==> config.mk <==
export PLATFORM = asap7
export DESIGN_NAME = lsu_handshake
export DESIGN_NICKNAME = d
export VERILOG_FILES = /design/src/rtl/lsu_pkg.sv /design/src/rtl/lsu_load_align.sv /design/src/rtl/lsu_handshake.sv
export SDC_FILE = /design/constraint.sdc
export NUM_CORES = 1
export LEC_CHECK = 0
export CAP_MARGIN = 20
export CORE_MARGIN = 1.5
export CORE_UTILIZATION = 63
export CORNER = BC
export DETAILED_ROUTE_END_ITERATION = 12
export DONT_BUFFER_PORTS = 1
export GPL_TIMING_DRIVEN = 0
export PLACE_DENSITY = 0.84
export SKIP_LAST_GASP = 1
export SYNTH_ARGS = -nofsm -noshare
export SYNTH_HDL_FRONTEND = slang
export SYNTH_SLANG_ARGS = --single-unit
==> constraint.sdc <==
# times in ps, capacitances in fF
create_clock -name clk -period 290 [get_ports clk]
set_input_delay 43.5 -clock clk [delete_from_list [all_inputs] [get_ports clk]]
set_output_delay 43.5 -clock clk [all_outputs]
set_load 2 [all_outputs]
==> src/rtl/lsu_pkg.sv <==
// Shared types and RISC-V funct3 encodings for the load/store unit.
package lsu_pkg;

    typedef enum logic [1:0] {
        IDLE = 2'd0,
        BUSY = 2'd1,
        DONE = 2'd2
    } lsu_state_t;

    localparam logic [2:0] LB  = 3'b000;
    localparam logic [2:0] LH  = 3'b001;
    localparam logic [2:0] LW  = 3'b010;
    localparam logic [2:0] LD  = 3'b011;
    localparam logic [2:0] LBU = 3'b100;
    localparam logic [2:0] LHU = 3'b101;
    localparam logic [2:0] LWU = 3'b110;
    localparam logic [2:0] SB  = 3'b000;
    localparam logic [2:0] SH  = 3'b001;
    localparam logic [2:0] SW  = 3'b010;
    localparam logic [2:0] SD  = 3'b011;

    function automatic logic [3:0] size_bytes(input logic [1:0] size);
        return 4'd1 << size;
    endfunction

endpackage

==> src/rtl/lsu_load_align.sv <==
// Moves the addressed lane of a memory word down to bit 0 and applies
// sign or zero extension according to funct3.
module lsu_load_align
    import lsu_pkg::*;
#(
    parameter int XLEN = 32
) (
    input  logic [XLEN-1:0] data,
    input  logic [2:0]      offset,
    input  logic [2:0]      funct3,
    output logic [XLEN-1:0] result
);

    logic [XLEN-1:0]    shifted;
    logic signed [7:0]  byte_s;
    logic signed [15:0] half_s;
    logic signed [31:0] word_s;

    always_comb begin
        shifted = data >> {offset, 3'b000};
        byte_s  = shifted[7:0];
        half_s  = shifted[15:0];
        word_s  = shifted[31:0];
        case (funct3)
            LB:      result = XLEN'(byte_s);
            LH:      result = XLEN'(half_s);
            LW:      result = XLEN'(word_s);
            LBU:     result = XLEN'(shifted[7:0]);
            LHU:     result = XLEN'(shifted[15:0]);
            LWU:     result = XLEN'(shifted[31:0]);
            default: result = shifted;
        endcase
    end

endmodule

==> src/rtl/lsu_handshake.sv <==
// Load/store unit: checks and launches one data-memory access at a time,
// stalls the pipeline until memory answers or times out, returns load data.
module lsu_handshake
    import lsu_pkg::*;
#(
    parameter int XLEN     = 32,
    parameter int MAX_WAIT = 15
) (
    input  logic              clk,
    input  logic              rst,
    input  logic              req_valid,
    input  logic              req_load,
    input  logic              req_store,
    input  logic [2:0]        req_funct3,
    input  logic [XLEN-1:0]   req_addr,
    input  logic [XLEN-1:0]   req_wdata,
    input  logic [4:0]        req_rd,
    output logic              stall,
    output logic              rsp_valid,
    output logic [XLEN-1:0]   rsp_rdata,
    output logic [4:0]        rsp_rd,
    output logic              access_err,
    output logic              timeout_err,
    output logic              mem_request,
    output logic              mem_we_re,
    output logic [XLEN-1:0]   mem_addr,
    output logic [XLEN/8-1:0] mem_mask,
    output logic [XLEN-1:0]   mem_wdata,
    input  logic              mem_valid,
    input  logic [XLEN-1:0]   mem_rdata
);

    localparam int NB    = XLEN / 8;
    localparam int OFF_W = $clog2(NB);

    lsu_state_t      state, state_nxt;
    logic [7:0]      wait_cnt;
    logic [2:0]      funct3_q;
    logic [2:0]      offset_q;
    logic [4:0]      rd_q;
    logic            req_mem;
    logic            is_legal;
    logic            accept;
    logic            busy_timeout;
    logic            busy_hit;
    logic [2:0]      req_off;
    logic [NB-1:0]   mask_c;
    logic [XLEN-1:0] load_data;

    function automatic logic legal_req(input logic ld, input logic st,
                                       input logic [2:0] f3, input logic [2:0] addr_lo);
        logic       f3_ok;
        logic [2:0] align_m;
        if (ld)
            f3_ok = (f3 != 3'b111) && ((XLEN == 64) || ((f3 != LD) && (f3 != LWU)));
        else
            f3_ok = !f3[2] && ((XLEN == 64) || (f3 != SD));
        align_m = 3'(size_bytes(f3[1:0]) - 4'd1);
        return !(ld && st) && f3_ok && ((addr_lo & align_m) == 3'b000);
    endfunction

    assign req_mem      = req_valid && (req_load || req_store);
    assign is_legal     = legal_req(req_load, req_store, req_funct3, req_addr[2:0]);
    assign accept       = (state == IDLE) && req_mem && is_legal;
    assign req_off      = 3'(req_addr[OFF_W-1:0]);
    assign mask_c       = NB'(((16'd1 << size_bytes(req_funct3[1:0])) - 16'd1) << req_off);
    // The timeout cycle wins over a late mem_valid; the request is already down by then.
    assign busy_timeout = (state == BUSY) && (wait_cnt == 8'(MAX_WAIT));
    assign busy_hit     = (state == BUSY) && mem_valid && !busy_timeout;
    assign stall        = accept || (state == BUSY);

    always_ff @(posedge clk or posedge rst) begin
        if (rst)
            state <= IDLE;
        else
            state <= state_nxt;
    end

    always_comb begin
        state_nxt = state;
        case (state)
            IDLE:    if (accept) state_nxt = BUSY;
            BUSY:    if (busy_timeout || busy_hit) state_nxt = DONE;
            DONE:    state_nxt = IDLE;
            default: state_nxt = IDLE;
        endcase
    end

    lsu_load_align #(.XLEN(XLEN)) u_load_align (
        .data   (mem_rdata),
        .offset (offset_q),
        .funct3 (funct3_q),
        .result (load_data)
    );

    // Registered outputs and wait counter
    always_ff @(posedge clk or posedge rst) begin
        if (rst) begin
            wait_cnt    <= '0;
            access_err  <= 1'b0;
            rsp_valid   <= 1'b0;
            timeout_err <= 1'b0;
            rsp_rd      <= '0;
            rsp_rdata   <= '0;
            mem_request <= 1'b0;
            mem_we_re   <= 1'b0;
            mem_addr    <= '0;
            mem_mask    <= '0;
            mem_wdata   <= '0;
        end else begin
            access_err  <= (state == IDLE) && req_mem && !is_legal;
            rsp_valid   <= busy_timeout || busy_hit;
            timeout_err <= busy_timeout;
            rsp_rd      <= (busy_timeout || busy_hit) ? rd_q : '0;
            rsp_rdata   <= (busy_hit && !mem_we_re) ? load_data : '0;
            if (accept) begin
                wait_cnt    <= '0;
                mem_request <= 1'b1;
                mem_we_re   <= req_store;
                mem_addr    <= {req_addr[XLEN-1:OFF_W], {OFF_W{1'b0}}};
                mem_mask    <= mask_c;
                mem_wdata   <= req_wdata << {req_off, 3'b000};
            end else if (state == BUSY) begin
                wait_cnt <= wait_cnt + 8'd1;
                if (busy_hit || ((9'(wait_cnt) + 9'd1) == 9'(MAX_WAIT)))
                    mem_request <= 1'b0;
            end else begin
                wait_cnt <= '0;
            end
        end
    end

    // Access context kept for the response
    always_ff @(posedge clk) begin
        if (accept) begin
            funct3_q <= req_funct3;
            offset_q <= req_off;
            rd_q     <= req_rd;
        end
    end

endmodule

Word level (Yosys, flattened, before mapping):

Cells that the tools add are included.
Widths: inputs -> output; s select.

* add/subtract/negate cells: 4
* equality and inequality tests: 11
* shifts and indexed selects: 5
* muxes and demuxes: 12
* bitwise logic cells: 1
* reduce and logical (&&, ||, !) cells: 30

Operator list (count)
* $pmux 32 s4: 1
* $mux 32: 1
* $shl 32x5->32: 1
* $shr 32x5->32: 1
* $mux 8: 2
* $shl 1x4->16 const A: 1
* $shl 16x2->4: 1
* $sub 16x1->16 const B: 1
* $logic_and 1x1->1: 14
* $add 8x1->9 const B: 1
* $eq 9x4->1 const B: 1
* $add 8x1->8 const B: 1
* $eq 8x4->1 const B: 1
* $eq 3x3->1 const B: 2
* $logic_not 3->1: 2
* $ne 3x3->1 const B: 2
* $logic_not 1->1: 5
* $mux 5: 1
* $logic_or 1x1->1: 4
* $mux 1: 4
* $mux 2: 2
* $pmux 2 s2: 1
* $reduce_and 2->1: 2
* $reduce_bool 2->1: 2
* 9 further kinds: 9

* flip-flop bits (word level): 128
* input port bits: 110
* output and inout bits: 111
* logic and storage cells: 78

Depth between registers and ports, before layout:

Gate-level depths: netlist of run 1.

* word-level depth: 9
* gate-level depth with buffers: 8
* gate-level depth less buffers: 5

By module:

From an unflattened synthesis of run 1, not the netlist that was laid out.

* cell total of the unflattened synthesis: 747
* area total of the unflattened synthesis: 100.194 um^2

By module, submodules not included
* lsu_handshake: instances 1, cells each 616, area each 86.926 um^2, sequential area each 47.647 um^2
* lsu_load_align: instances 1, cells each 131, area each 13.268 um^2, sequential area each 0.000 um^2

Least setup slack after synthesis of run 1:

Ideal clock, no wire load.

* kind: input to output
* start: input req_addr[0]
* end: output stall
* data arrival time: 174.1 ps
* data required time: 246.5 ps
* setup slack: 72.4 ps
* stages: 7
* path buffers: 3
* cells stage by stage: BUFx4f -> OR3x1 -> NAND2x1 -> AND4x1 -> BUFx3 -> BUFx2 -> OR2x2

* word-level cells in the longest chain between the ends: 5

Ends and longest elaborated chain
* start: declaration: line lsu_handshake.sv:15 `input logic [XLEN-1:0] req_addr,`
* $and 3x3->3: line lsu_handshake.sv:59 `return !(ld && st) && f3_ok && ((addr_lo & align_m) == 3'b000);`
* $logic_not 3->1: line lsu_handshake.sv:59
* $logic_and 1x1->1: line lsu_handshake.sv:59
* $logic_and 1x1->1: line lsu_handshake.sv:64 `assign accept = (state == IDLE) && req_mem && is_legal;`
* $logic_or 1x1->1: line lsu_handshake.sv:70 `assign stall = accept || (state == BUSY);`
* end: declaration: line lsu_handshake.sv:18 `output logic stall,`

Every way passes these cells.

Final worst setup path of run 1:

* start: register state[1]
* end: output stall

* word-level cells in the longest chain between the ends: 4
* elaborated cells on any way between the ends: 5
* classes of those cells: eq/ne (1); reduce/logical (4)

Ends and longest elaborated chain
* start: declaration: line lsu_handshake.sv:36 `lsu_state_t state, state_nxt;`
* start signal: assignment: line lsu_handshake.sv:76 `state <= state_nxt;`
* $logic_not 2->1: line lsu_handshake.sv:64
* $logic_and 1x1->1 (2 in series): line lsu_handshake.sv:64
* $logic_or 1x1->1 (*): line lsu_handshake.sv:70

Every way passes the cells marked *; elsewhere a longest branch is shown, timed or not.

==> results of run 1 <==
[path summary, 6_finish.rpt]
check | startpoint | end | slack [ps] | cells after the start
max | state[1] | stall | 14 | 5
min | req_addr[9] | mem_addr[9] | 2 | 3
max reg2reg | wait_cnt[0] | rsp_rdata[7] | 64 | 5
min reg2reg | rd_q[3] | rsp_rd[3] | 37 | 1
max in group asynchronous | rst | mem_addr[24] | 239 | 4
min in group asynchronous | rst | mem_addr[9] | 9 | 4
[sequential cells by signal (all words and copies together) (netlist names)]
signal       cells
rsp_rdata       32
access_err       1
mem_wdata       32
offset_q         2
rd_q             5
state            2
timeout_err      1
mem_addr        30
wait_cnt         8
mem_mask         4
mem_we_re        1
mem_request      1
rsp_rd           5
funct3_q         3
rsp_valid        1
[cell usage in the layout, fill, tap and decap left out, drive strengths merged]
cell	n
BUF	149
INV	133
DFFASRHQN	118
TIEHI	118
AO21	84
AND2	79
OA21	65
OR2	46
AND3	29
OA211	20
OR3	14
OAI21	14
NAND2	12
NOR2	12
DFFHQN	10
AO22	7
AOI21	5
AND4	4
AO221	4
OR4	3
XOR2	3
TIELO	2
AO32	1
AO211	1
[metrics by stage]
stage / setup slack [ps] / cells
after floorplan: 27.9 / 821
after global placement: -16.2 / 911
after detailed placement: 58.2 / 913
after CTS: 13.8 / 1015
after global routing: 5.31 / 1023
final: 13.5 / 1023
[logic make-up (layout without fill, tap and decap cells)]
| family | Yosys count | in the layout | share of synthesized area |
|---|---|---|---|
| AO/OA/AOI/OAI | 201 | 201 | 0.214 |
| AND/OR/NAND/NOR | 199 | 199 | 0.184 |
| buffers and inverters | 170 | 282 | 0.0957 |
| flip-flops | 128 | 128 | 0.500 |
| XOR/XNOR | 3 | 3 | 0.00505 |
| other | 2 | 120 | 0.000919 |
[final cells by class]
type | count | area (um^2)
Clock inverter | 7 | 0.569
Buffer | 43 | 3.53
Sequential cell | 128 | 47.6
Fill cell | 696 | 34.5
Inverter | 126 | 5.54
Timing Repair Buffer | 81 | 6.40
Tap cell | 90 | 2.62
Tie cell | 120 | 5.25
Multi-Input combinational cell | 403 | 38.4
Clock buffer | 25 | 4.52
[power by group through the flow]
stage          combinational (uW)  clock [uW]  sequential [uW]
2_1_floorplan                 921           0             1010
3_5_place_dp                 1030           0             1020
6_report                     1090         708             1010
5_1_grt                      1130         733             1020
4_1_cts                      1080         710             1010
3_3_place_gp                 1020           0             1020
[repair_timing]
item | in CTS | in global routing
setup endpoints to repair | 1 | 0
endpoints found under the hold margin | 88 | 8
hold buffers | 71 | 8
[worst max-delay path, cell delays in order, from the launching register on]
cell and delay (ps):
DFFASRHQNx1 48, AND3x1 27, OA21x2 19, AND4x1 24, BUFx3 27, OR2x2 24
[metal layers]
metal / routed length, um / part of all wire / track usage
M2: 659 / 0.29 / 0.235
M3: 1080 / 0.47 / 0.238
M4: 381 / 0.17 / 0.0617
M5: 182 / 0.079 / 0.0544
M6: 0 / 0 / 0
M7: 0 / 0 / 0
==> flow_summary.ini, run 1 <==
[synth]
avgSynthCellArea_um2 = 0.135
yosysTopAreaCellShare = 0.470
yosysWarnings = 1
ys_ff_latch = 128
ys_top_cells_by_count = 126 x INVx1, 118 x DFFASRHQNx1, 84 x AO21x1
yosys.area.top_type = DFFASRHQNx1
ys_types = 27
ys_seq_area_frac = 0.500
synth_most_common_cell = INVx1
synthesis.area_um2 = 95.2
ys_dominant_reg_cell = DFFASRHQNx1
synth_area_leaders = DFFASRHQNx1 47%, AO21x1 7.7%, AND2x2 7.3%
syn_inst = 703
synthArstFlopShare = 0.922

[sta]
rsz0062_at_grt = false
period_share = 0.953
setup-tns-final_ps = 0
finalCriticalPeriod_ps = 276
setup_violations = 0
hold_viol = 0
fmax_mhz = 3620
worstMarginPinSlew_ps = 94.6
hold_ws_ps = 2.49
drv_slew = 0
skew_ps = 8.61
relSlewSlack = 0.704

[clock_network]
cts_setup_buffers = 0
cts-buffers-inserted = 17
clockBufferDepth = 2
cts_tree = done
clk_pin_slew_ps = 11
cts-root-buf = BUFx4
clk_latency_ps = 65
cts_resized = 0
clock-sinks = 128
ctsHtreeMaxLevel = 4

[pwr]
p_sw_uw = 969
swShare = 0.345
internal-power_uw = 1840
seqPwrFrac = 0.361
p_comb_frac = 0.387
irDropWorstVdd_mv = 6.97
clockPowerShare = 0.252
power_per_cell_area_nw_per_um2 = 24500
leakage_uw = 0.0591
finalPower_uw = 2810

[drt]
drtPass1Iterations = 4
wl_per_cell_um = 2.25
ant_nets = 0
num_vias = 7083
drtIter0Drc = 161
drc = 0
routed_wl_mm = 2.30
avgViaCountPerCell = 6.92

[cells_and_area]
area_growth_pct = 20.2
nNetsFinal = 1030
antenna_cells = 0
fin_util = 0.768
finalInstanceArea_um2 = 114
post_route_cells_drive_above_1_share = 0.398

[setup_path]
crit_path_end_kind = output pin
required_ps = 247
timing_worst_setup_path_type = reg -> out
crit_path_start_kind = flip-flop
arrival_ps = 233
crit_path_max_fanout = 19

[placement]
hpwlAfterDp_mm = 1.74
port_buffers = 0
gp_congestion = 0.600
placed_area_um2 = 104

[floorplanning]
fp-row-count = 45
dieArea_um2 = 234
core_um2 = 149
dieHeight_um = 15.3
initial_utilization = 0.639
fp.dieW_um = 15.3
design.portCount = 221

[grt]
grt_usage = 0.119
grt_pass1_vias = 6677
overflow = 0
grt_first_pass_wirelength_mm = 3.48
grt_max_degree = 56

[min_path]
hp-class = in -> reg

[run_status]
status = complete, no violations

[flow_run]
drv_cap = 0
Power figures use the tool's default switching activity.
==> run 2, diff against run 1 <==
--- a/config.mk
+++ b/config.mk
@@ -7,12 +7,14 @@
 export LEC_CHECK = 0
 export CAP_MARGIN = 20
 export CORE_MARGIN = 1.5
-export CORE_UTILIZATION = 63
+export CORE_UTILIZATION = 65
 export CORNER = BC
+export CTS_BUF_LIST = BUFx4_ASAP7_75t_R
 export DETAILED_ROUTE_END_ITERATION = 12
 export DONT_BUFFER_PORTS = 1
 export GPL_TIMING_DRIVEN = 0
-export PLACE_DENSITY = 0.84
+export PLACE_DENSITY = 0.87
+export SKIP_CTS_REPAIR_TIMING = 1
 export SKIP_LAST_GASP = 1
 export SYNTH_ARGS = -nofsm -noshare
 export SYNTH_HDL_FRONTEND = slang
==> flow_summary.ini, run 2 (same netlist as run 1, synthesis figures left out) <==
[sta]
skew_ps = 3.54
setup-tns-final_ps = 0
hold_viol = 0
fmax_mhz = 3670
worstMarginPinSlew_ps = 159
setup_violations = 0
finalCriticalPeriod_ps = 272
worst_slack_ps = 17.8
drv_slew = 0
relSlewSlack = 0.503
rsz0062_at_grt = false
period_share = 0.939

[grt]
overflow = 0
grt_max_degree = 62
grt_pass1_vias = 6315
grt_first_pass_wirelength_mm = 3.29
grt_usage = 0.115

[placement]
gp_congestion = 0.601
port_buffers = 0
dp_slack_ps = 58.5
hpwlAfterDp_mm = 1.76

[floorplanning]
core_um2 = 143
dieHeight_um = 15.1
design.portCount = 221
fp-row-count = 44
fp.dieW_um = 15.1
initial_utilization = 0.666
dieArea_um2 = 228

[clock_network]
clockBufferDepth = 2
cts-root-buf = BUFx4
cts-buffers-inserted = 17
clk_pin_slew_ps = 18
cts_tree = done
clock-sinks = 128
clk_latency_ps = 55
ctsHtreeMaxLevel = 4

[pwr]
p_comb_frac = 0.427
seqPwrFrac = 0.399
internal-power_uw = 1560
clockPowerShare = 0.174
swShare = 0.381
leakage_uw = 0.0559
power_per_cell_area_nw_per_um2 = 22800
irDropWorstVdd_mv = 6.34
p_sw_uw = 964

[setup_path]
crit_path_max_fanout = 19
arrival_ps = 229
crit_path_start_kind = flip-flop
timing_worst_setup_path_type = reg -> out
required_ps = 247
crit_path_end_kind = output pin

[cells_and_area]
area_growth_pct = 16.6
antenna_cells = 0
post_route_cells_drive_above_1_share = 0.387
top_regs = mem_wdata (32), rsp_rdata (32), mem_addr (30)
final_cell_mix = 126 x INVx1, 118 x DFFASRHQNx1, 118 x TIEHIx1
nNetsFinal = 1017
final_common_cell = INVx1

[drt]
ant_nets = 0
drc = 0
drtIter0Drc = 215
drtPass1Iterations = 3
routed_wl_mm = 2.29
num_vias = 6986
avgViaCountPerCell = 6.94
wl_per_cell_um = 2.28

[run_status]
status = complete, no violations

[min_path]
hp-class = in -> async

[flow_run]
drv_cap = 0
[run 2: cell count changes in the layout (fill, tap and decap cells not counted), sizes merged]
| cell | before | now |
|---|---|---|
| INV | 133 | 139 |
| BUF | 149 | 129 |
[run 2: final cells by class]
| cell class | instances | area (um^2) |
|---|---|---|
| Sequential cell | 128 | 47.6 |
| Multi-Input combinational cell | 403 | 38.4 |
| Fill cell | 705 | 32.0 |
| Inverter | 126 | 5.54 |
| Tie cell | 120 | 5.25 |
| Timing Repair Buffer | 68 | 5.22 |
| Buffer | 43 | 3.53 |
| Tap cell | 88 | 2.57 |
| Clock buffer | 18 | 1.84 |
| Clock inverter | 13 | 1.09 |
[run 2: final timing paths]
kind,cells after the start,slack [ps],endpoint,startpoint
max,5,18,stall,state[1]
min,2,0.9,mem_addr[12],rst
max reg2reg,7,68,mem_wdata[2],state[1]
min reg2reg,1,37,rsp_rd[2],rd_q[2]
max in group asynchronous,3,190,mem_addr[26],rst
min in group clk,2,3,mem_wdata[23],req_wdata[7]
[run 2: layer usage]
layer  wire (um)  up-vias  global-route usage
M1             -     2531                   -
M7             0        -                   0
M5           156        0              0.0510
M6             0        0                   0
M2           669     3658               0.219
M3          1100      659               0.228
M4           370      138              0.0669
[run 2: through the flow]
stage / hold WS (ps) / total power [uW] / util / cell area, um^2 / instances
after floorplan: 36.8 / 1940 / - / 100 / 821
after global placement: 37.5 / 2040 / 0.720 / 103 / 909
after detailed placement: 37.7 / 2060 / 0.722 / 103 / 910
after CTS: -12.4 / 2480 / 0.743 / 106 / 941
after global routing: -0.433 / 2600 / 0.776 / 111 / 1007
final: 0.913 / 2530 / 0.776 / 111 / 1007
[run 2: power groups by stage]
stage	logic, uW	registers [uW]	clock network (uW)
after floorplan	921	1010	0
after global placement	1010	1020	0
after detailed placement	1030	1020	0
after CTS	1040	1010	439
after global routing	1120	1020	462
final	1080	1010	440
[run 2: critical path, stage by stage, from the launching register on]
cell,delay (ps)
DFFASRHQNx1,47
AND3x1,27
OA21x2,19
AND4x1,24
BUFx3,26
OR2x2,24
==> run 3, diff against run 2 <==
--- a/config.mk
+++ b/config.mk
@@ -5,6 +5,7 @@
 export SDC_FILE = /design/constraint.sdc
 export NUM_CORES = 1
 export LEC_CHECK = 0
+export ABC_AREA = 1
 export CAP_MARGIN = 20
 export CORE_MARGIN = 1.5
 export CORE_UTILIZATION = 65
==> flow_summary.ini, run 3 <==
[run_status]
status = complete, no violations

[sta]
skew_ps = 4.62
period_share = 0.926
worstMarginPinSlew_ps = 90.8
drv_slew = 0
hold_viol = 0
fmax_mhz = 3730
relSlewSlack = 0.716
finalCriticalPeriod_ps = 268
rsz0062_at_grt = false
setup_violations = 0

[floorplanning]
dieArea_um2 = 258
fp-row-count = 47
design.portCount = 221
initial_utilization = 0.673
fp.dieW_um = 16.1
core_um2 = 165
dieHeight_um = 16.1

[drt]
drtPass1Iterations = 4
drc = 0
wl_m3_mm = 1.25
wl_per_cell_um = 2.13
avgViaCountPerCell = 6.52
routed_wl_mm = 2.53
ant_nets = 0
drtIter0Drc = 169
num_vias = 7730
drt-m2-wl_um = 726
wl_m4_um = 392

[setup_path]
crit_path_end_kind = output pin
crit_path_start_kind = flip-flop
timing_worst_setup_path_type = reg -> out
crit_path_max_fanout = 10
arrival_ps = 225
critical_path.max_stage_delay_ps = 52
reg2reg_slack_ps = 86
r2r_cells = 7
cp_cell_sequence = AND2x2 > AND3x2 > NAND2x2 > BUFx12f > BUFx6f > NAND2x1
required_ps = 247
r2r-end = rsp_rdata[28]
cp_slowest_cell = DFFASRHQNx1
r2r_start = wait_cnt[0]

[clock_network]
ctsHtreeMaxLevel = 4
cts_tree = done
clk_latency_ps = 56
clk_pin_slew_ps = 18
clock-sinks = 128
cts-root-buf = BUFx4
cts-buffers-inserted = 17
clockBufferDepth = 2

[synth]
yosys.area.top_type = DFFASRHQNx1
ys_dominant_reg_cell = DFFASRHQNx1
avgSynthCellArea_um2 = 0.136
yosysTopAreaCellShare = 0.403
ys_seq_area_frac = 0.429
ys_ff_latch = 128
synthesis.area_um2 = 111
synthArstFlopShare = 0.922
yosysWarnings = 1
synth_area_leaders = DFFASRHQNx1 40%, NAND2x2 9.8%, OAI21x1 9.7%
syn_inst = 814
ys_types = 31
ys_top_cells_by_count = 190 x INVx1, 118 x DFFASRHQNx1, 92 x OAI21x1
synth_most_common_cell = INVx1

[placement]
place_inst = 1028
port_buffers = 0
placed_area_um2 = 120
gp_congestion = 0.600
hpwlAfterDp_mm = 1.85

[pwr]
irDropWorstVdd_mv = 6.78
finalPower_uw = 2930
power_per_cell_area_nw_per_um2 = 22200
leakage_uw = 0.0671

[grt]
overflow = 0
grt.m3_usage = 0.206
grt_first_pass_wirelength_mm = 3.47
grt_usage = 0.107
use_m4 = 0.0699
grt_pass1_vias = 6553
use_m2 = 0.203
grt-busiest-layer = M3
grt_max_degree = 49

[cells_and_area]
area_growth_pct = 18.9
top_regs = mem_wdata (32), rsp_rdata (32), mem_addr (30)
final_common_cell = INVx1
fillers = 733
nNetsFinal = 1189
finalInstanceArea_um2 = 132
final_cell_mix = 189 x INVx1, 144 x BUFx2, 118 x DFFASRHQNx1, 118 x TIEHIx1, 92 x OAI21x1
fin_util = 0.800
antenna_cells = 0
stdcell_count = 1186
post_route_cells_drive_above_1_share = 0.321

[min_path]
min_to = rsp_rdata[13]
hp-class = in -> reg
hp-start = mem_rdata[13]
holdPathStages = 3

[flow_run]
drv_cap = 0
## run 3: cell count changes after synthesis, sizes merged, moves of 29 or more
cell   change
NAND2    +134
OAI21     +78
INV       +69
AND2      -62
AO21      -49
AOI21     +41
OA21      -39
OR2       -36
NOR2      +29
## run 3: metrics by stage
| step | hold slack [ps] | setup slack (ps) | setup TNS (ps) |
|---|---|---|---|
| detailed placement | 43.4 | 76.5 | 0 |
| finish | 2.02 | 21.6 | 0 |
| global route | 0.339 | 11.9 | 0 |
| global placement | 43.5 | -24.9 | -2245 |
| CTS | -16.3 | 19.6 | 0 |
| floorplan | 42.7 | 27.9 | 0 |
## run 3: where the power goes
part,switching (uW),internal [uW],total (uW)
Sequential,79.9,858,938
Clock,274,175,449
Combinational,962,577,1540
Total,1320,1610,2930
## run 3: how the worst max path moves through the flow
stage / from / end / slack [ps]
final: state[1] / stall / 22
after global routing: state[1] / stall / 12
after CTS: state[1] / stall / 20
after detailed placement: req_addr[0] / stall / 77
after global placement: rst / mem_wdata[1] / -25
after floorplan: rst / access_err / 28
## run 3: cell families after synthesis
family / synth area share
simple gates: 0.231
buf+inv: 0.132
other cells: 0.000787
compound gates: 0.206
flops: 0.429
xor+xnor: 0.00144
## run 3: critical path: cells and delay by family, from the launching register on
kind / cells / cell delay, ps
and+or+nand+nor: 4 / 73
DFF: 1 / 52
buffers and inverters: 2 / 40
## run 3: cell type report
class                           instances  area, um^2  share of cell area
Buffer                                 46        6.07              0.0459
Inverter                              195        8.65              0.0655
Clock buffer                           18        1.84              0.0139
Clock inverter                         14        1.36              0.0103
Sequential cell                       128        47.6               0.361
Timing Repair Buffer                  128        9.83              0.0744
Tap cell                               94        2.74              0.0208
Multi-Input combinational cell        443        48.7               0.369
Tie cell                              120        5.25              0.0397
## run 3: routing by layer
layer / vias to the layer above / share of wire
M2: 4052 / 0.29
M7: - / 0
M6: 0 / 0
M1: 2863 / -
M4: 128 / 0.16
M5: 8 / 0.061
M3: 679 / 0.50
